--- src/rtl/melody_player_pkg.sv ---
// Shared types and constants for the melody player sequencer.
package melody_pkg;

    // Sequencer states.
    typedef enum logic [2:0] {
        ST_IDLE  = 3'd0,
        ST_FETCH = 3'd1,
        ST_PLAY  = 3'd2,
        ST_GAP   = 3'd3,
        ST_END   = 3'd4
    } player_state_t;

    localparam int          NUM_REQ      = 4;
    localparam logic [4:0]  MAX_NOTE_IDX = 5'd31;

    // One-hot grant vector for a requester index.
    function automatic logic [NUM_REQ-1:0] idx_to_onehot(input logic [1:0] idx);
        return 4'b0001 << idx;
    endfunction

    // Requesters strictly above the current owner may preempt it.
    function automatic logic [NUM_REQ-1:0] above_mask(input logic [1:0] owner);
        return 4'b1110 << owner;
    endfunction

endpackage

--- src/rtl/melody_player_prio_enc4.sv ---
// 4-bit fixed-priority encoder: bit 3 wins; valid is low when no bit is set.
module prio_enc4 (
    input  logic [3:0] vec,
    output logic [1:0] idx,
    output logic       valid
);

    // Pick the highest set bit.
    always_comb begin
        idx   = 2'd0;
        valid = 1'b1;
        casez (vec)
            4'b1???: idx = 2'd3;
            4'b01??: idx = 2'd2;
            4'b001?: idx = 2'd1;
            4'b0001: idx = 2'd0;
            default: begin
                idx   = 2'd0;
                valid = 1'b0;
            end
        endcase
    end

endmodule

--- src/rtl/melody_player.sv ---
// Melody sequencer: arbitrates sound requests, steps through the melody ROM,
// times each note in beats and gates the tone decoder with a trailing gap.
import melody_pkg::*;

module melody_player #(
    parameter int unsigned BEAT_CYCLES = 32'd12_500_000,
    parameter int unsigned GAP_CYCLES  = 32'd500_000
) (
    input  logic                    clk,
    input  logic                    resetN,
    input  logic [NUM_REQ-1:0]      req,
    input  logic [NUM_REQ-1:0][3:0] reqMelody,
    input  logic                    stop,
    input  logic [3:0]              note_length,
    input  logic                    silenceOutN,
    output logic [3:0]              melodySelect,
    output logic [4:0]              noteIndex,
    output logic                    enableSound,
    output logic                    busy,
    output logic [NUM_REQ-1:0]      grant,
    output logic                    done
);

    localparam int            CW         = $clog2(BEAT_CYCLES);
    localparam logic [CW-1:0] CYC_RELOAD = CW'(BEAT_CYCLES - 32'd1);
    localparam logic [CW-1:0] CYC_GAP    = CW'(GAP_CYCLES);

    player_state_t      state_r;
    logic [1:0]         owner_r;
    logic [CW-1:0]      cyc_cnt_r;
    logic [3:0]         beats_left_r;
    logic [3:0]         melody_sel_r;
    logic [4:0]         note_idx_r;
    logic [NUM_REQ-1:0] grant_r;
    logic               done_r;
    logic               busy_r;

    logic [NUM_REQ-1:0] eligible_s;
    logic [1:0]         win_idx_s;
    logic               win_valid_s;

    // Requests that may be accepted now: all when idle/ending, only higher-priority ones while playing.
    always_comb begin
        eligible_s = 4'b0000;
        case (state_r)
            ST_IDLE, ST_END:           eligible_s = req;
            ST_FETCH, ST_PLAY, ST_GAP: eligible_s = req & above_mask(owner_r);
            default:                   eligible_s = 4'b0000;
        endcase
    end

    prio_enc4 u_prio (
        .vec   (eligible_s),
        .idx   (win_idx_s),
        .valid (win_valid_s)
    );

    // Main sequencer FSM with note timing counters and registered outputs.
    always_ff @(posedge clk or negedge resetN) begin
        if (!resetN) begin
            state_r      <= ST_IDLE;
            owner_r      <= 2'd0;
            cyc_cnt_r    <= '0;
            beats_left_r <= 4'd0;
            melody_sel_r <= 4'd0;
            note_idx_r   <= 5'd0;
            grant_r      <= 4'b0000;
            done_r       <= 1'b0;
            busy_r       <= 1'b0;
        end else begin
            grant_r <= 4'b0000;
            done_r  <= 1'b0;
            if (stop) begin
                // Abort wins over any request; ROM address is held.
                state_r <= ST_IDLE;
                busy_r  <= 1'b0;
            end else if (win_valid_s) begin
                state_r      <= ST_FETCH;
                busy_r       <= 1'b1;
                owner_r      <= win_idx_s;
                melody_sel_r <= reqMelody[win_idx_s];
                note_idx_r   <= 5'd0;
                grant_r      <= idx_to_onehot(win_idx_s);
            end else begin
                case (state_r)
                    ST_IDLE: begin
                        state_r <= ST_IDLE;
                        busy_r  <= 1'b0;
                    end
                    ST_FETCH: begin
                        busy_r <= 1'b1;
                        if (note_length == 4'd0) begin
                            state_r <= ST_END;
                            done_r  <= 1'b1;
                        end else begin
                            state_r      <= ST_PLAY;
                            beats_left_r <= note_length;
                            cyc_cnt_r    <= CYC_RELOAD;
                        end
                    end
                    ST_PLAY: begin
                        busy_r <= 1'b1;
                        if (cyc_cnt_r == '0) begin
                            cyc_cnt_r    <= CYC_RELOAD;
                            beats_left_r <= beats_left_r - 4'd1;
                        end else begin
                            cyc_cnt_r <= cyc_cnt_r - {{(CW-1){1'b0}}, 1'b1};
                        end
                        if ((beats_left_r == 4'd1) && (cyc_cnt_r == CYC_GAP)) begin
                            state_r <= ST_GAP;
                        end else begin
                            state_r <= ST_PLAY;
                        end
                    end
                    ST_GAP: begin
                        busy_r <= 1'b1;
                        if (cyc_cnt_r == '0) begin
                            if (note_idx_r == MAX_NOTE_IDX) begin
                                state_r <= ST_END;
                                done_r  <= 1'b1;
                            end else begin
                                state_r    <= ST_FETCH;
                                note_idx_r <= note_idx_r + 5'd1;
                            end
                        end else begin
                            state_r   <= ST_GAP;
                            cyc_cnt_r <= cyc_cnt_r - {{(CW-1){1'b0}}, 1'b1};
                        end
                    end
                    ST_END: begin
                        state_r <= ST_IDLE;
                        busy_r  <= 1'b0;
                    end
                    default: begin
                        state_r <= ST_IDLE;
                        busy_r  <= 1'b0;
                    end
                endcase
            end
        end
    end

    assign melodySelect = melody_sel_r;
    assign noteIndex    = note_idx_r;
    assign grant        = grant_r;
    assign done         = done_r;
    assign busy         = busy_r;
    // Rests keep their timing but never open the tone gate.
    assign enableSound  = (state_r == ST_PLAY) && silenceOutN;

endmodule

--- config.mk ---
export PLATFORM = ihp-sg13g2
export DESIGN_NAME = melody_player
export DESIGN_NICKNAME = d
export VERILOG_FILES = /design/src/rtl/melody_player_pkg.sv /design/src/rtl/melody_player_prio_enc4.sv /design/src/rtl/melody_player.sv
export SDC_FILE = /design/constraint.sdc
export NUM_CORES = 1
export LEC_CHECK = 0
export BUFFER_PORTS_ARGS = -buffer_cell sg13g2_buf_2
export CAP_MARGIN = 20
export CORE_AREA = 22 22 134 137
export CTS_CLUSTER_SIZE = 5
export DETAILED_ROUTE_END_ITERATION = 12
export DIE_AREA = 0 0 156 159
export GPL_TIMING_DRIVEN = 0
export SLEW_MARGIN = 30
export SYNTH_ARGS = -nofsm -noshare
export SYNTH_HDL_FRONTEND = slang
export SYNTH_SLANG_ARGS = --single-unit
--- constraint.sdc ---
create_clock -name clk -period 1.8 [get_ports clk]
set_input_delay 0.27 -clock clk [delete_from_list [all_inputs] [get_ports clk]]
set_output_delay 0.27 -clock clk [all_outputs]
set_load 0.02 [all_outputs]
; ---- Word level (Yosys, flattened, before mapping)
; Cells that the tools add are included.
[op_classes]
addsub = 3
eq_ne = 14
shifts = 2
bitwise = 3
n_lt_le_gt_ge = 1
reduce_logical = 16
n_mux = 34
[ops]
columns = op, count
row1 = 24-bit 2-to-1 mux, 3
row2 = 24-bit one-hot mux with 3 select lines, 1
row3 = "24-bit by 19-bit equality test with 1-bit output, second input constant", 1
row4 = 24-bit logical NOT, 1
row5 = "24-bit by 1-bit subtractor with 24-bit output, second input constant", 1
row6 = 4-bit 2-to-1 mux, 5
row7 = 5-bit 2-to-1 mux, 4
row8 = 4-bit one-hot mux with 2 select lines, 2
row9 = 3-bit 2-to-1 mux, 5
row10 = 1-bit 2-to-1 mux, 10
row11 = 5-bit AND reduction, 2
row12 = 3-bit one-hot mux with 3 select lines, 1
row13 = 4-bit binary-select mux with 2-bit select, 1
row14 = "4-bit by 1-bit equality test with 1-bit output, second input constant", 2
row15 = "3-bit by 1-bit equality test with 1-bit output, second input constant", 2
row16 = "3-bit by 2-bit equality test with 1-bit output, second input constant", 2
row17 = "2-bit inequality test, second input constant", 3
row18 = 2-bit one-hot mux with 3 select lines, 1
row19 = 2-bit nonzero test, 3
row20 = "5-bit by 1-bit adder with 5-bit output, second input constant", 1
row21 = "5-bit equality test, second input constant", 1
row22 = 4-bit bitwise AND, 1
row23 = 4-bit logical NOT, 1
row24 = 4-bit AND reduction, 1
row25 = 16 further kinds, 18
[totals]
reg_bits = 48
wordCells = 82
input_bits = 28

; ---- Logic depth before layout (Yosys ltp)
; Gate-level depths: netlist of the first run.
[logic_depth]
depth_word = 8
mapped_depth = 11
depth_no_buf = 7

; ---- Modules after synthesis
; From an unflattened synthesis of the first run, not the netlist that was laid out.
[unflattened]
hier_cells = 315
hier_area_um2 = 4869.5
[modules_own_cells]
columns = mod, seq_area_each_um2, cells_each, instances, area_per_inst_um2
row1 = melody_player, 2302.5, 311, 1, 4829.6
row2 = prio_enc4, 0.0, 4, 1, 39.9

; ---- Least setup slack after synthesis of the first run
; Ideal clock, no wire load.
[synth_timing]
path_kind = register -> register
from = reg, netlist name done
to = reg cyc_cnt_r[21]
slack_ps = 320
stages_incl_launch_ff = 11
synth_period_minus_slack_ps = 1480
required_time_ps = 1681
t_arrival_ps = 1361
cell_sequence = dfrbpq_1 > nor3_1 > o21ai_1 > buf_2 > nand4_1 > a21o_1 > buf_4 > inv_2 > buf_8 > nand3_1 > a21o_1
[synth_lines]
columns = item, line
row1 = "end signal, assigned", melody_player.sv:107  ; cyc_cnt_r <= cyc_cnt_r - {{(CW-1){1'b0}}, 1'b1};
row2 = "end signal, assigned", melody_player.sv:127  ; cyc_cnt_r <= cyc_cnt_r - {{(CW-1){1'b0}}, 1'b1};
row3 = "end, declared", melody_player.sv:30  ; logic [CW-1:0] cyc_cnt_r;

; ---- Final worst setup path of the first run
[layout_timing]
from = reg state_r[0]
to = reg cyc_cnt_r[21]
[layout_between]
elab_chain_cells = 8
word_cells_on_any_way = 19
cone_classes = 9 x eq/ne / 3 x mux / 1 x bitwise / 6 x reduce/logical
[layout_lines]
columns = item, line
row1 = "start, declared", melody_player.sv:28  ; player_state_t state_r;
row2 = "start signal, assigned", melody_player.sv:61  ; state_r <= ST_IDLE;
row3 = "start signal, assigned", melody_player.sv:75  ; state_r <= ST_IDLE;
row4 = "start signal, assigned", melody_player.sv:78  ; state_r <= ST_FETCH;
row5 = "3-bit by 2-bit equality test with 1-bit output, or another cell as far along", "melody_player.sv:45, melody_player.sv:85"
row6 = 3-bit OR reduction (no source line) or 2-bit OR reduction (tied branches), -
row7 = 4-bit one-hot mux with 2 select lines, melody_player.sv:45  ; case (state_r)
row8 = "4-bit by 1-bit equality test with 1-bit output, or another cell as far along", melody_player_prio_enc4.sv:12  ; casez (vec)
row9 = 4-bit OR reduction (no source line), -
row10 = 1-bit 2-to-1 mux, melody_player_prio_enc4.sv:12
row11 = 1-bit NOT (no source line), -
row12 = 5-bit AND reduction (no source line), -
; Several ways; a longest one is shown, not always the timed one.
; A chain may end at the register's enable or synchronous reset.

==> flow_metrics.py, run 1 <==
metrics = {
    "routing": {
        "drt_iter0_markers": 103,
        "wl_per_cell_um": 26.5,
        "via_per_inst": 6.45,
        "route.antenna.remaining_nets": 0,
        "wl_um": 10400,
        "vias": 2514,
        "dr.pass1.iters": 4,
        "drc": 0,
    },
    "cts": {
        "clock_path_buffers": 2,
        "clk_transition_reported_paths_ns": 0.05,
        "cts-htree-levels": 3,
        "insertion_delay_ns": 0.23,
        "ctsHoldBuffers": 0,
        "cts.sinks": 47,
        "tritoncts": "done",
        "cts_made_buffers": 9,
        "clock-root-buffer": "buf_4",
    },
    "critical_path": {
        "ff2ff_path_depth": 14,
        "r2r_start": "state_r[0]$_DFF_PN0_",
        "r2r_end": "cyc_cnt_r[21]$_DFFE_PN0P_",
        "critPathKind": "reg2reg",
        "critPathCaptureType": "register",
        "arrival_ns": 1.84,
        "critPathMaxFanout": 8,
        "required_ns": 1.92,
        "rrSetupSlack_ns": 0.08,
        "crit_path_start_kind": "register",
    },
    "floorplanning": {
        "core_um2": 12700,
        "fp.dieW_um": 156,
        "start_util_pct": 38.7,
        "n_tap_cell": 0,
        "die_y_um": 159,
        "die_area_um2": 24800,
        "std_cell_rows": 30,
        "io_pins": 44,
    },
    "layout": {
        "drive_gt1_share_pct": 21.5,
        "antenna_cells": 0,
        "area_delta_synth_final_pct": 17.1,
        "fin_nets": 419,
    },
    "synthesis": {
        "synth_fp_nets": 338,
        "synth-seq-cells": 47,
        "ys_types": 29,
        "synthFlopType": "dfrbpq_1",
        "syn_avg_cell_area_um2": 15.8,
        "yosysSeqAreaShare_pct": 46.9,
        "synth_area_leaders": "dfrbpq_1, o21ai_1, mux2_1",
        "synth_top_area_share_pct": 46.9,
        "synth_area_um2": 4910,
        "syn_inst": 310,
        "yosysTopAreaCell": "dfrbpq_1",
        "yosys_warnings": 1,
    },
    "timing": {
        "fin_skew_ns": 0.00942,
        "period_needed_ns": 1.72,
        "slew_headroom_pct": 82.0,
        "finalSetupViolCount": 0,
        "drv_fanout": 0,
        "fin_crit_sh_pct": 95.5,
        "hold_viol_final": 0,
        "slew_viol_final": 0,
        "max_freq_mhz": 582,
        "setup_tns_ns": 0,
        "tightestPinTransition_ns": 0.452,
    },
    "global_routing": {
        "overflow": 0,
        "antenna_found_initial": 0,
        "grt_max_degree": 9,
        "grt_use_total_pct": 5.61,
        "grt_pass1_vias": 2539,
        "grt_pass1_wl_um": 16100,
    },
    "power_and_ir_drop": {
        "p_leak_nw": 463,
        "p_seq_share_pct": 67.6,
        "pwr_density_cell_nw_per_um2": 428,
        "power_frac_clock_pct": 16.7,
        "power_mw": 2.46,
        "pwr-share-comb_pct": 15.6,
        "ir_drop_v": 0.00499,
        "p_int_mw": 1.96,
        "p_switching_mw": 0.505,
        "switching_share_pct": 20.5,
    },
    "placement": {
        "portBuffers": 43,
        "place_hpwl_um": 7830,
        "place.gp.congestion": 0.513,
    },
    "run_status": {
        "run_status": "finished, final reports clean",
    },
    "hold_path": {
        "holdPathEnd": "grant[2]$_DFF_PN0_",
        "hp-class": "in2reg",
        "holdPathStages": 2,
        "min_from": "req[3]",
    },
    "flow_run": {
        "max-cap-violations": 0,
    },
}
worst max-delay path, stage by stage (launching register included):
cell	delay, ns
dfrbpq_1	0.20
buf_8	0.08
buf_4	0.10
nor2_2	0.06
o21ai_1	0.09
buf_2	0.10
buf_4	0.12
nand4_1	0.16
a21o_1	0.15
buf_4	0.09
inv_4	0.05
buf_8	0.08
buf_4	0.11
nand3_1	0.08
a21o_1	0.14
power groups by stage:
stage	Clock, mW	Sequential [mW]	Combinational, mW
2_1_floorplan	0	1.67	0.232
3_3_place_gp	0	1.67	0.350
3_5_place_dp	0	1.68	0.364
4_1_cts	0.425	1.66	0.376
5_1_grt	0.456	1.68	0.425
6_report	0.412	1.66	0.385
per-stage QoR:
stage	hold WS, ns	cell area [um^2]	setup WS (ns)	std cells	util [%]
6_report	0.175	5750	0.0803	390	45.3
5_1_grt	0.150	5750	-0.0116	390	45.3
4_1_cts	0.165	5660	0.00137	388	44.7
3_5_place_dp	0.311	5450	-0.550	374	43.0
3_3_place_gp	0.302	5300	0.0339	353	41.8
2_1_floorplan	0.277	4910	0.320	310	-
cells in the final DEF, fill, tap and decap left out, drive strengths merged, types with 11 or more instances in the layout:
master  netlist  routed
a21oi        20      20
a22oi        11      11
buf          18      97
dfrbpq       47      47
inv          23      24
mux2         19      19
nand2        20      20
nand3        20      20
nor2         22      22
nor3         20      20
o21ai        39      39
final cells by class:
| cell class | count | area [um^2] |
|---|---|---|
| inverters | 23 | 131 |
| multi-input cells | 222 | 2300 |
| fillers | 765 | 6930 |
| clock buffers | 9 | 131 |
| repair buffers | 71 | 659 |
| clock inverters | 1 | 5.44 |
| flip-flops and latches | 47 | 2300 |
| plain buffers | 17 | 223 |
Yosys cell counts (all sizes together), types with 3 or more instances:
master and instances:
nand2b 5, nand3 20, nand3b 3, a21o 6, inv 23, nand2 20, buf 18, a22oi 11
o21ai 39, dfrbpq 47, nor2 22, nor3 20, a21oi 20, and2 7, mux2 19, and3 3
nand4 10, nor4 10
repair_timing:
item / 4_1_cts / 5_1_grt
endpoints found under the setup margin: 37 / 30
setup buffers: 4 / 3
pin swaps: 3 / 5
resized for setup: 14 / 11
routing by layer:
metal	share of wire, %	vias to the layer above	routed length [um]	global-route usage, %
Metal1	-	1304	-	-
Metal2	54	1168	5590	14.0
Metal3	44	42	4540	8.95
Metal4	2.1	0	219	0
Metal5	0	-	0	0
logic make-up after synthesis:
| logic type | after synthesis | synth area share (%) |
|---|---|---|
| and+or+nand+nor | 126 | 23.6 |
| AOI/OAI and AO/OA | 76 | 14.9 |
| DFF | 47 | 46.9 |
| buffers and inverters | 41 | 7.28 |
| muxes | 19 | 7.02 |
| xor gates and xnor gates | 1 | 0.296 |
flip-flops by register name (all words and copies together), names as in the netlist:
signal        flops
busy              1
state_r           2
owner_r           2
done              1
beats_left_r      4
cyc_cnt_r        24
noteIndex         5
grant             4
melodySelect      4
how the worst max path moves through the flow:
stage | start | end | slack (ns) | cells past startpoint
detailed placement | state_r[0]$_DFF_PN0_ | cyc_cnt_r[21]$_DFFE_PN0P_ | -0.55 | 14
floorplan | done$_DFF_PN0_ | cyc_cnt_r[21]$_DFFE_PN0P_ | 0.32 | 10
global placement | state_r[0]$_DFF_PN0_ | cyc_cnt_r[21]$_DFFE_PN0P_ | 0.03 | 11
finish | state_r[0]$_DFF_PN0_ | cyc_cnt_r[21]$_DFFE_PN0P_ | 0.08 | 14
CTS | cyc_cnt_r[12]$_DFFE_PN0P_ | cyc_cnt_r[14]$_DFFE_PN0P_ | 0.001 | 10
global route | state_r[0]$_DFF_PN0_ | cyc_cnt_r[21]$_DFFE_PN0P_ | -0.01 | 14
Note: power is estimated with default switching activity, not from simulation.
==> run 2, diff against run 1 <==
--- a/config.mk
+++ b/config.mk
@@ -12,6 +12,7 @@
 export DETAILED_ROUTE_END_ITERATION = 12
 export DIE_AREA = 0 0 156 159
 export GPL_TIMING_DRIVEN = 0
+export PLACE_DENSITY_LB_ADDON = 0.08
 export SLEW_MARGIN = 30
 export SYNTH_ARGS = -nofsm -noshare
 export SYNTH_HDL_FRONTEND = slang
==> flow_metrics.py, run 2 (synthesis gave the netlist of run 1 again) <==
metrics = {
    "power_and_ir_drop": {
        "pwr_density_cell_nw_per_um2": 425,
        "p_switching_mw": 0.509,
        "p_seq_share_pct": 67.4,
        "p_int_mw": 1.96,
        "power_mw": 2.47,
        "pwr-share-comb_pct": 15.6,
        "ir_drop_v": 0.00382,
        "switching_share_pct": 20.6,
        "power_frac_clock_pct": 17.0,
        "p_leak_nw": 456,
    },
    "cts": {
        "ctsHoldBuffers": 0,
        "cts_made_buffers": 9,
        "tritoncts": "done",
        "cts-htree-levels": 3,
        "clock-root-buffer": "buf_4",
        "cts.sinks": 47,
        "clock_path_buffers": 2,
        "clk_transition_reported_paths_ns": 0.05,
        "insertion_delay_ns": 0.24,
    },
    "routing": {
        "dr.pass1.iters": 5,
        "wl_per_cell_um": 27.4,
        "via_per_inst": 6.17,
        "route.antenna.remaining_nets": 0,
        "wl_um": 10800,
        "vias": 2430,
        "drt_iter0_markers": 121,
        "drc": 0,
    },
    "timing": {
        "finalSetupViolCount": 0,
        "setup_tns_ns": 0,
        "fin_skew_ns": 0.00575,
        "drv_fanout": 0,
        "slew_headroom_pct": 84.3,
        "slew_viol_final": 0,
        "hold_viol_final": 0,
        "period_needed_ns": 1.69,
        "tightestPinTransition_ns": 0.394,
        "fin_crit_sh_pct": 93.9,
        "max_freq_mhz": 592,
        "fin_ws_ns": 0.109,
    },
    "placement": {
        "place_hpwl_um": 8090,
        "portBuffers": 43,
        "place.gp.congestion": 0.478,
        "placed_cell_area_um2": 5450,
        "pre_cts_ws_ns": -0.546,
    },
    "critical_path": {
        "required_ns": 1.90,
        "cp_num_buf_inv": 7,
        "crit_path_start_kind": "register",
        "path_cells": "buf_8 > buf_4 > nor2_2 > o21ai_1 > buf_2 > buf_8 > nand4_1 > buf_2 > buf_1 > nand2b_1 > buf_1 > nand3b_1 > o21ai_1",
        "critPathMaxFanout": 8,
        "critPathMaxStageDelay_ns": 0.22,
        "critPathTopFamily": "buffers and inverters",
        "critPathCaptureType": "register",
        "critPathKind": "reg2reg",
        "arrival_ns": 1.79,
        "rrSetupSlack_ns": 0.11,
        "critPathSlowestCell": "buf_1",
    },
    "floorplanning": {
        "std_cell_rows": 30,
        "n_tap_cell": 0,
        "die_area_um2": 24800,
        "io_pins": 44,
        "core_um2": 12700,
        "die_y_um": 159,
        "fp.dieW_um": 156,
        "start_util_pct": 38.7,
    },
    "global_routing": {
        "grt_max_degree": 9,
        "overflow": 0,
        "grt_use_total_pct": 5.92,
        "grt_pass1_wl_um": 16500,
        "grt_pass1_vias": 2471,
        "antenna_found_initial": 0,
    },
    "layout": {
        "final_common_cell": "buf_2",
        "final_cell_mix": "buf_2, dfrbpq_1, o21ai_1",
        "final_core_util_pct": 45.8,
        "fin_nets": 423,
        "antenna_cells": 0,
        "top_register": "cyc_cnt_r",
        "final_area_um2": 5810,
        "largest_reg_flops": 24,
        "area_delta_synth_final_pct": 18.3,
        "drive_gt1_share_pct": 21.3,
    },
    "flow_run": {
        "max-cap-violations": 0,
    },
    "hold_path": {
        "hp-class": "in2reg",
    },
    "run_status": {
        "run_status": "finished, final reports clean",
    },
}
## run 2: cell types whose count changed in the layout (fill, tap and decap cells not counted), sizes merged
cell | before | now
buf | 97 | 101
## run 2: what timing repair did
item                                   in CTS  in global routing
pin swaps                                   2                  8
endpoints found under the hold margin       0                  0
gates resized for setup                    17                 11
setup buffers                               3                  7
setup endpoints to repair                  37                 30
## run 2: cell type report
cell class              instances  area [um^2]
fillers                       781         6870
plain buffers                  18          230
flip-flops and latches         47         2300
multi-input cells             222         2300
inverters                      23          131
clock inverters                 1         5.44
clock buffers                   9          131
repair buffers                 74          708
## run 2: per-stage QoR
step / cells / hold slack, ns
4_1_cts: 387 / 0.147
2_1_floorplan: 310 / 0.277
3_5_place_dp: 374 / 0.301
5_1_grt: 394 / 0.129
3_3_place_gp: 353 / 0.297
6_report: 394 / 0.159
## run 2: worst paths after layout
kind | start | endpoint | cells after the start
setup reg to reg | state_r[0]$_DFF_PN0_ | noteIndex[0]$_DFFE_PN0P_ | 13
hold / removal | req[3] | grant[2]$_DFF_PN0_ | 2
hold reg to reg | cyc_cnt_r[7]$_DFFE_PN0P_ | cyc_cnt_r[7]$_DFFE_PN0P_ | 2
setup / recovery | state_r[0]$_DFF_PN0_ | noteIndex[0]$_DFFE_PN0P_ | 13
max in group asynchronous | resetN | cyc_cnt_r[22]$_DFFE_PN0P_ | 3
min in group asynchronous | resetN | cyc_cnt_r[18]$_DFFE_PN0P_ | 2
## run 2: layer usage
layer / vias to the layer above / GRT usage (%) / routed length (um)
Metal1: 1307 / - / -
Metal2: 1078 / 14.9 / 5820
Metal3: 45 / 9.34 / 4720
Metal4: 0 / 0 / 260
Metal5: - / 0 / 0
## run 2: power groups by stage
stage / clock, mW / sequential (mW) / combinational (mW)
after floorplan: 0 / 1.67 / 0.232
after global placement: 0 / 1.68 / 0.353
after detailed placement: 0 / 1.68 / 0.366
final: 0.421 / 1.66 / 0.385
after global routing: 0.474 / 1.68 / 0.425
after CTS: 0.439 / 1.66 / 0.378
==> run 3, diff against run 2 <==
--- a/config.mk
+++ b/config.mk
@@ -5,7 +5,7 @@
 export SDC_FILE = /design/constraint.sdc
 export NUM_CORES = 1
 export LEC_CHECK = 0
-export BUFFER_PORTS_ARGS = -buffer_cell sg13g2_buf_2
+export BUFFER_PORTS_ARGS = -buffer_cell sg13g2_buf_4
 export CAP_MARGIN = 20
 export CORE_AREA = 22 22 134 137
 export CTS_CLUSTER_SIZE = 5
==> constraint.sdc (replaced) <==
create_clock -name clk -period 2.2 [get_ports clk]
set_input_delay 0.33 -clock clk [delete_from_list [all_inputs] [get_ports clk]]
set_output_delay 0.33 -clock clk [all_outputs]
set_load 0.005 [all_outputs]
==> flow_metrics.py, run 3 (synthesis gave the netlist of run 1 again) <==
metrics = {
    "run_status": {
        "run_status": "finished, final reports clean",
    },
    "cts": {
        "clock_path_buffers": 2,
        "tritoncts": "done",
        "cts_made_buffers": 9,
        "cts.sinks": 47,
        "cts-htree-levels": 3,
        "insertion_delay_ns": 0.24,
        "clk_transition_reported_paths_ns": 0.05,
        "clock-root-buffer": "buf_4",
        "ctsHoldBuffers": 0,
    },
    "power_and_ir_drop": {
        "pwr_density_cell_nw_per_um2": 344,
        "power_mw": 2.01,
        "power_frac_clock_pct": 16.9,
        "p_int_mw": 1.61,
        "ir_drop_v": 0.00313,
        "switching_share_pct": 19.8,
        "p_seq_share_pct": 67.6,
        "pwr-share-comb_pct": 15.5,
        "p_switching_mw": 0.399,
        "p_leak_nw": 457,
    },
    "placement": {
        "portBuffers": 43,
        "place.gp.congestion": 0.479,
        "place_hpwl_um": 8090,
        "placed_cell_area_um2": 5690,
    },
    "critical_path": {
        "ff2ff_path_depth": 8,
        "crit_path_start_kind": "register",
        "rrSetupSlack_ns": 0.16,
        "r2r_end": "cyc_cnt_r[22]$_DFFE_PN0P_",
        "critPathMaxFanout": 8,
        "required_ns": 2.32,
        "critPathKind": "reg2reg",
        "arrival_ns": 2.16,
        "critPathCaptureType": "register",
        "r2r_start": "cyc_cnt_r[21]$_DFFE_PN0P_",
    },
    "routing": {
        "route.antenna.remaining_nets": 0,
        "wl_um": 10500,
        "drt_iter0_markers": 130,
        "via_per_inst": 6.47,
        "vias": 2498,
        "dr.pass1.iters": 4,
        "wl_per_cell_um": 27.2,
        "drc": 0,
    },
    "global_routing": {
        "overflow": 0,
        "grt_max_degree": 9,
        "antenna_found_initial": 0,
        "grt_use_total_pct": 5.87,
        "grt_pass1_wl_um": 16400,
        "grt_pass1_vias": 2521,
    },
    "hold_path": {
        "hp-class": "in2reg",
        "min_from": "req[3]",
        "holdPathEnd": "grant[2]$_DFF_PN0_",
        "holdPathStages": 2,
    },
    "timing": {
        "max_freq_mhz": 489,
        "slew_headroom_pct": 78.6,
        "finalSetupViolCount": 0,
        "drv_fanout": 0,
        "tightestPinTransition_ns": 0.537,
        "period_needed_ns": 2.04,
        "setup_tns_ns": 0,
        "fin_skew_ns": 0.00718,
        "rsz0062_at_grt": "no",
        "slew_viol_final": 0,
        "fin_crit_sh_pct": 92.9,
        "hold_viol_final": 0,
    },
    "layout": {
        "final_core_util_pct": 46.1,
        "largest_reg_flops": 24,
        "final_area_um2": 5850,
        "final_cell_mix": "buf_4, dfrbpq_1, o21ai_1",
        "antenna_cells": 0,
        "top_register": "cyc_cnt_r",
        "drive_gt1_share_pct": 18.9,
        "final_common_cell": "buf_4",
        "fin_nets": 415,
        "area_delta_synth_final_pct": 19.1,
    },
    "floorplanning": {
        "io_pins": 44,
        "fp.dieW_um": 156,
        "std_cell_rows": 30,
        "die_area_um2": 24800,
        "start_util_pct": 38.7,
        "core_um2": 12700,
        "n_tap_cell": 0,
        "die_y_um": 159,
    },
    "flow_run": {
        "max-cap-violations": 0,
    },
}
[run 3: cell types whose count changed in the layout (fill, tap and decap cells not counted), sizes merged]
| cell | change |
|---|---|
| buf | -8 |
[run 3: final cells by class]
class,count,area (um^2)
inverters,23,127
clock buffers,9,131
plain buffers,18,230
multi-input cells,222,2250
repair buffers,66,802
fillers,773,6830
flip-flops and latches,47,2300
clock inverters,1,5.44
[run 3: power by group through the flow]
stage	registers (mW)	logic, mW	clock network [mW]
6_report	1.36	0.312	0.341
5_1_grt	1.37	0.346	0.381
3_3_place_gp	1.37	0.297	0
2_1_floorplan	1.35	0.190	0
3_5_place_dp	1.37	0.307	0
4_1_cts	1.36	0.312	0.352
[run 3: worst max path at each step]
stage                              start                        end  slack, ns
2_1_floorplan       state_r[0]$_DFF_PN0_  cyc_cnt_r[21]$_DFFE_PN0P_       0.74
6_report       cyc_cnt_r[21]$_DFFE_PN0P_  cyc_cnt_r[22]$_DFFE_PN0P_       0.16
3_3_place_gp    cyc_cnt_r[0]$_DFFE_PN0P_  cyc_cnt_r[14]$_DFFE_PN0P_       0.34
4_1_cts             state_r[0]$_DFF_PN0_  cyc_cnt_r[21]$_DFFE_PN0P_       0.03
3_5_place_dp        state_r[0]$_DFF_PN0_  cyc_cnt_r[21]$_DFFE_PN0P_      -0.19
5_1_grt         cyc_cnt_r[0]$_DFFE_PN0P_  cyc_cnt_r[22]$_DFFE_PN0P_      0.007
[run 3: metal layers]
layer   vias to the layer above  global-route usage (%)  routed length [um]
Metal2                     1140                    14.5                5550
Metal3                       58                    9.45                4650
Metal4                        0                       0                 288
Metal5                        -                       0                   0
Metal1                     1300                       -                   -
[run 3: worst max-delay path: stages (launching register included)]
cell      delay [ns]
dfrbpq_1        0.22
nor4_1          0.27
nand4_1         0.40
nor3_1          0.34
nor2_1          0.23
buf_4           0.13
buf_1           0.17
a21oi_1         0.11
o21ai_1         0.06
[run 3: metrics by stage]
stage          setup WS, ns  instances  hold slack, ns
2_1_floorplan         0.737        310           0.277
3_3_place_gp          0.345        353           0.296
3_5_place_dp         -0.186        374           0.299
4_1_cts              0.0273        386           0.219
5_1_grt             0.00738        386           0.200
6_report              0.155        386           0.228
[run 3: what timing repair did]
item / 4_1_cts / 5_1_grt
setup buffers: 2 / 0
pin swaps: 1 / 0
endpoints found under the setup margin: 18 / 17
resized for setup: 0 / 5
gates cloned: 0 / 0
